**src/rtl/uart_rx_parity_check.sv**
```systemverilog
// UART receive-side deserialiser with parity check and a saturating parity-error counter.
// Bits arrive LSB-first as bit_valid strobes; results are presented for one cycle in DONE.
module uart_rx_parity_check #(
  parameter int Data_Width = 8,
  parameter int ERR_CNT_W  = 8
) (
  input  logic                  CLK,
  input  logic                  RST,
  input  logic                  PAR_EN,
  input  logic                  PAR_TYP,
  input  logic                  frame_start,
  input  logic                  bit_valid,
  input  logic                  sampled_bit,
  input  logic                  clear_cnt,
  output logic [Data_Width-1:0] P_DATA,
  output logic                  data_done,
  output logic                  Par_Err,
  output logic                  busy,
  output logic [ERR_CNT_W-1:0]  err_count,
  output logic [1:0]            dbg_state
);

  localparam int CNT_W = $clog2(Data_Width + 1);
  localparam logic [CNT_W-1:0] LAST_BIT = CNT_W'(Data_Width - 1);

  typedef enum logic [1:0] {
    IDLE   = 2'd0,
    DATA   = 2'd1,
    PARITY = 2'd2,
    DONE   = 2'd3
  } state_t;

  state_t                state_q, state_d;
  logic [Data_Width-1:0] shift_q, shift_d;
  logic [CNT_W-1:0]      cnt_q, cnt_d;
  logic                  par_q, par_d;
  logic                  par_en_q, par_en_d;
  logic                  par_typ_q, par_typ_d;
  logic [Data_Width-1:0] p_data_q, p_data_d;
  logic                  done_q, done_d;
  logic                  par_err_q, par_err_d;
  logic                  busy_q, busy_d;
  logic [ERR_CNT_W-1:0]  err_q, err_d;
  logic                  restart;
  logic                  exp_par;

  always_ff @(posedge CLK or posedge RST) begin
    if (RST) begin
      state_q   <= IDLE;
      shift_q   <= '0;
      cnt_q     <= '0;
      par_q     <= 1'b0;
      par_en_q  <= 1'b0;
      par_typ_q <= 1'b0;
      p_data_q  <= '0;
      done_q    <= 1'b0;
      par_err_q <= 1'b0;
      busy_q    <= 1'b0;
      err_q     <= '0;
    end else begin
      state_q   <= state_d;
      shift_q   <= shift_d;
      cnt_q     <= cnt_d;
      par_q     <= par_d;
      par_en_q  <= par_en_d;
      par_typ_q <= par_typ_d;
      p_data_q  <= p_data_d;
      done_q    <= done_d;
      par_err_q <= par_err_d;
      busy_q    <= busy_d;
      err_q     <= err_d;
    end
  end

  always_comb begin
    state_d   = state_q;
    shift_d   = shift_q;
    cnt_d     = cnt_q;
    par_d     = par_q;
    par_en_d  = par_en_q;
    par_typ_d = par_typ_q;
    p_data_d  = p_data_q;
    done_d    = 1'b0;
    par_err_d = par_err_q;
    err_d     = err_q;
    restart   = 1'b0;
    exp_par   = par_typ_q ? ~par_q : par_q;

    case (state_q)
      IDLE: begin
        if (frame_start) restart = 1'b1;
      end
      DATA: begin
        if (frame_start) begin
          restart = 1'b1;
        end else if (bit_valid) begin
          shift_d = {sampled_bit, shift_q[Data_Width-1:1]};
          par_d   = par_q ^ sampled_bit;
          cnt_d   = cnt_q + CNT_W'(1);
          if (cnt_q == LAST_BIT) begin
            if (par_en_q) begin
              state_d = PARITY;
            end else begin
              state_d   = DONE;
              done_d    = 1'b1;
              p_data_d  = shift_d;
              par_err_d = 1'b0;
            end
          end
        end
      end
      PARITY: begin
        if (frame_start) begin
          restart = 1'b1;
        end else if (bit_valid) begin
          state_d   = DONE;
          done_d    = 1'b1;
          p_data_d  = shift_q;
          par_err_d = (sampled_bit != exp_par);
          if ((sampled_bit != exp_par) && (err_q != {ERR_CNT_W{1'b1}})) begin
            err_d = err_q + ERR_CNT_W'(1);
          end
        end
      end
      DONE: begin
        // A frame_start here chains straight into the next frame.
        if (frame_start) restart = 1'b1;
        else             state_d = IDLE;
      end
      default: state_d = IDLE;
    endcase

    // frame_start always wins over a coincident bit_valid, which is dropped.
    if (restart) begin
      state_d   = DATA;
      shift_d   = '0;
      cnt_d     = '0;
      par_d     = 1'b0;
      par_err_d = 1'b0;
      par_en_d  = PAR_EN;
      par_typ_d = PAR_TYP;
    end

    if (clear_cnt) err_d = '0;

    busy_d = (state_d != IDLE);
  end

  assign P_DATA    = p_data_q;
  assign data_done = done_q;
  assign Par_Err   = par_err_q;
  assign busy      = busy_q;
  assign err_count = err_q;
  assign dbg_state = state_q;

endmodule
```
**config.mk**
```make
export PLATFORM = asap7
export DESIGN_NAME = uart_rx_parity_check
export DESIGN_NICKNAME = d
export VERILOG_FILES = /design/src/rtl/uart_rx_parity_check.sv
export SDC_FILE = /design/constraint.sdc
export NUM_CORES = 1
export LEC_CHECK = 0
export BUFFER_PORTS_ARGS = -buffer_cell BUFx2_ASAP7_75t_R
export CAP_MARGIN = 20
export CELL_PAD_IN_SITES_DETAIL_PLACEMENT = 0
export CELL_PAD_IN_SITES_GLOBAL_PLACEMENT = 1
export CORE_MARGIN = 1.5
export CORE_UTILIZATION = 46
export CORNER = TC
export DETAILED_ROUTE_END_ITERATION = 12
export PLACE_DENSITY = 0.79
export SKIP_LAST_GASP = 1
export SYNTH_ARGS = -nofsm -noshare
export SYNTH_HDL_FRONTEND = slang
export SYNTH_SLANG_ARGS = --single-unit
export TNS_END_PERCENT = 100
```
**constraint.sdc**
```tcl
# times in ps, capacitances in fF
create_clock -name CLK -period 330 [get_ports CLK]
set_clock_uncertainty 5 [all_clocks]
set_input_delay 16.5 -clock CLK [delete_from_list [all_inputs] [get_ports CLK]]
set_output_delay 16.5 -clock CLK [all_outputs]
set_load 5 [all_outputs]
```
# Word level (Yosys, flattened, before mapping)
# Index checks and enable logic that the tools add are counted.
totals:
  register_bits: 36
  inputBits: 8
  wordCells: 101
classes:
  add_sub_neg: 2
  n_eq_ne: 20
  mux: 51
  bitwise: 2
  reduce_logical: 15
op_table:
  columns: ["op", "count"]
  rows:
  - ["$mux W8", 15]
  - ["$mux W1", 21]
  - ["$ne A3 B3 Y1 const B", 6]
  - ["$mux W4", 4]
  - ["$pmux W8 S2", 1]
  - ["$mux W2", 7]
  - ["$reduce_and A7 Y1", 2]
  - ["$reduce_bool A2 Y1", 7]
  - ["$ne A2 B2 Y1 const B", 6]
  - ["$add A8 B1 Y8 const B", 1]
  - ["$ne A8 B8 Y1 const B", 1]
  - ["$pmux W2 S3", 1]
  - ["$add A4 B1 Y4 const B", 1]
  - ["$eq A2 B2 Y1 const B", 2]
  - ["$eq A4 B3 Y1 const B", 1]
  - ["$ne A2 B1 Y1 const B", 2]
  - ["$pmux W1 S2", 2]
  - ["$reduce_and A4 Y1", 1]
  - ["$reduce_or A4 Y1", 1]
  - ["$reduce_and A3 Y1", 1]
  - ["$reduce_bool A3 Y1", 1]
  - ["$eq A2 B1 Y1 const B", 1]
  - ["$logic_not A2 Y1", 1]
  - ["$logic_and A1 B1 Y1", 1]
  - ["other kinds (3)", 3]

# Logic depth before layout (Yosys ltp)
logic_depth:
  depth_word: 9
  ltp_mapped: 7
  ltp_nobuf: 5

# Worst setup path after synthesis
# No wires, ideal clock.
synth_path:
  path_type: "reg-to-reg"
  startpoint: "register state_q[0], in the netlist dbg_state[0]"
  endpoint: "register p_data_q[1], in the netlist P_DATA[1]"
  arrival_ps: 251.0
  slack_ps: 55.1
  path_stages_with_launch: 7
  path_buffers: 1
  path_cell_list: "DFFASRHQNx1 > INVx3 > OR4x1 > OA31x2 > BUFx6f > AOI211x1 > AO21x2"
synth_between:
  elab_chain_len: 3
  word_cells_on_any_way: 11
  classes_between: "eq/ne: 8; mux: 1; reduce/logical: 2"
synth_lines:
  columns: ["item", "line_no", "rtl"]
  rows:
  - ["start, declared", "33", "state_t state_q, state_d;"]
  - ["start signal, assigned", "61", "state_q <= state_d;"]
  - ["$eq A2 B1 Y1 or $eq A2 B2 Y1 (tied branches)", "89", "case (state_q)"]
  - ["$ne A2 B2 Y1 (no line) or $reduce_bool A2 Y1 (tied branches)", null, null]
  - ["$reduce_and A7 Y1 (no line)", null, null]
  - ["end signal, assigned", "67", "p_data_q <= p_data_d;"]
  - ["end, declared", "39", "logic [Data_Width-1:0] p_data_q, p_data_d;"]
# Parallel ways exist; a longest one is shown, timed or not.
# A chain may end at the register's enable or synchronous reset.

# Worst setup path in the final report
# Same ends and word-level chain as after synthesis.

==> flow_summary.yaml <==
status:
  status: "complete, no violations"
place:
  placed_cell_area_um2: 32.3
  hpwl_um: 357
  dpl.cell_count: 300
  port-buffer-count: 28
  gp_congestion: 0.518
  place_ws_ps: 60.6
drt:
  drt-wirelength-per-cell_um: 1.46
  vias: 1811
  antenna_left: 0
  wl_um: 468
  dr.first_iter.drc_count: 35
  first_pass_iters: 3
  avgViaCountPerCell: 5.64
  route.detailed.drc: 0
logic_synthesis:
  synth_ff_type: "DFFASRHQNx1"
  yosysSeqAreaShare_pct: 50.2
  synth_area_per_cell_um2: 0.149
  yosysWarnings: 1
  synthCells: 182
  synthDominantCellAreaShare_pct: 50.2
  ys_seq_elements: 36
  async_flop_share_pct: 100
  yosys-top-cells-count: "DFFASRHQNx1 (36), INVx1 (31), AND2x2 (19), NAND2x1 (12), OR3x1 (8)"
  yosys.area.top_type: "DFFASRHQNx1"
  netlist_area_um2: 27.2
  synth_area_leaders: "DFFASRHQNx1 (50%), AND2x2 (6.1%), INVx1 (5.0%)"
  yosysUniqueCellTypes: 32
  yosysMostFrequentCell: "DFFASRHQNx1"
worst_hold_path:
  holdPathStages: 3
  hp-class: "input port to flip-flop"
  min_to: "dbg_state[0]"
  holdCritStartpoint: "bit_valid"
worst_setup_path:
  worst_setup_path_start_kind: "flip-flop"
  reg2reg_slack_ps: 54
  rr_startpoint: "dbg_state[0]"
  max_stage_delay_ps: 82
  cp_slowest_cell: "DFFASRHQNx1"
  criticalPathCategory: "flip-flop to flip-flop"
  rr_worst_depth: 5
  cp.required_ps: 362
  crit_path_end_kind: "flip-flop"
  r2r_end: "P_DATA[1]"
  crit_chain: "INVx3 -> OR4x1 -> OA31x2 -> AOI211x1 -> AO21x2"
  cp_max_fo: 16
  crit_arrival_ps: 308
clocking:
  cts_resized: 0
  h-tree-depth: 2
  insertion_delay_ps: 53
  cts.path.max_buffers: 2
  cts_tree: "built"
  clk_pin_slew_ps: 32
  clkSinkCount: 36
  clockRootBuffer: "BUFx2"
  post-cts-setup-buffer-count: 0
  cts-buffers-inserted: 5
  hold_buffers: 12
grt:
  grt.busiest_layer: "M2"
  m2_usage_pct: 12.4
  grt_start_max_net_pins: 20
  use_m4_pct: 1.69
  grt_use_m3_pct: 9.82
  grt_pass1_wl_um: 784
  grt_pass1_vias: 1687
  grt_util_all_layers_pct: 5.39
  grt_overflow: 0
final_layout:
  layout.nets: 272
  fin_util_pct: 58.5
  n_antenna_cell: 0
  syn_to_final_growth_pct: 24.8
  final_cells: 321
  layout-drive-gt1-share_pct: 37.4
  fillers: 352
  final_area_um2: 33.9
run:
  drv_cap: 0
pwr:
  cellInternalPower_mw: 0.135
  cellPowerDensity_nw_per_um2: 5920
  pwr-share-seq_pct: 45.8
  p_leak_nw: 23.1
  p_sw_mw: 0.0656
  swShare_pct: 32.7
  max-vdd-ir-drop_v: 0.00143
  clockPowerShare_pct: 37.3
  power_mw: 0.201
  power_frac_comb_pct: 16.9
sta:
  period_needed_ps: 276
  finalCritPeriodShare_pct: 83.7
  whs_ps: 3.18
  tns_ps: 0
  worst_pin_slew_ps: 155
  slew_viol_final: 0
  slew-limit-headroom_pct: 51.5
  layout_setup_ws_ps: 53.9
  max_freq_mhz: 3620
  setup_viol: 0
  final-hold-violation-count: 0
  rsz0062_at_grt: "false"
floorplan:
  die-area_um2: 114
  die_width_um: 10.7
  fp.coreArea_um2: 58.0
  die_h_um: 10.7
  start_util_pct: 46.9
  rows: 28
  pin_count: 29
## power by group through the flow
| stage | combinational, mW | clock, mW | sequential, mW |
|---|---|---|---|
| floorplan | 0.0260 | 0 | 0.0943 |
| global placement | 0.0315 | 0 | 0.0949 |
| detailed placement | 0.0316 | 0 | 0.0949 |
| CTS | 0.0339 | 0.0761 | 0.0920 |
| global route | 0.0361 | 0.0788 | 0.0923 |
| finish | 0.0341 | 0.0749 | 0.0920 |
## cells by family (layout without fill, tap and decap cells)
group	Yosys count	after routing	synth area share, %
AOI/OAI and AO/OA	35	35	15.9
xor gates and xnor gates	9	9	5.42
other	1	36	0.161
DFF	36	36	50.2
buffers and inverters	38	86	7.08
and+or+nand+nor	63	63	21.2
## critical path: cells and delay by family, from the launching register on
kind            cells  cell delay, ps
compound gates      3             102
flops               1              82
simple gates        1              51
buf+inv             1              16
## placed cells by master, fill, tap and decap left out, types with 2 or more instances in the layout
cell type    netlist  layout
BUFx2              2      47
DFFASRHQNx1       36      36
TIEHIx1            1      36
INVx1             31      31
AND2x2            19      19
NAND2x1           12      12
OR3x1              8       8
OR4x1              7       7
AOI211x1           7       7
OA211x2            7       7
AO21x1             7       7
AND3x1             6       6
XNOR2x2            5       5
OA21x2             4       4
NOR2x1             4       4
OAI21x1            4       4
AO21x2             3       3
BUFx3              1       3
INVx2              2       2
INVx3              1       2
XOR2x2             2       2
OR2x2              2       2
XNOR2x1            2       2
## sequential cells by signal (all words and copies together), names as in the netlist
signal     cells
Par_Err        1
dbg_state      2
par_typ_q      1
data_done      1
err_count      8
cnt_q          4
shift_q        8
par_q          1
par_en_q       1
busy           1
P_DATA         8
## how the worst max path moves through the flow
stage,from,endpoint,slack (ps),cells after the start
floorplan,dbg_state[0],P_DATA[1],55,6
CTS,dbg_state[0],P_DATA[5],56,5
global route,dbg_state[0],P_DATA[0],45,5
global placement,dbg_state[0],P_DATA[7],64,5
finish,dbg_state[0],P_DATA[1],54,5
detailed placement,dbg_state[0],P_DATA[5],61,5
## final cells by class
class,count,area [µm²],share of cell area (%)
well taps,56,1.63,4.81
multi-input cells,107,11.6,34.1
inverters,34,1.55,4.56
flip-flops and latches,36,13.6,40.2
clock inverters,1,0.0729,0.215
clock buffers,7,0.642,1.89
repair buffers,44,3.25,9.58
tie cells,36,1.57,4.64
## routing by layer
metal | wire [µm] | up-vias | part of all wire [%]
M2 | 192 | 993 | 41
M1 | - | 720 | -
M4 | 39 | 23 | 8.3
M6 | 0 | 0 | 0
M5 | 21 | 0 | 4.5
M3 | 214 | 75 | 46
M7 | 0 | - | 0
(Power assumes the default switching activity.)
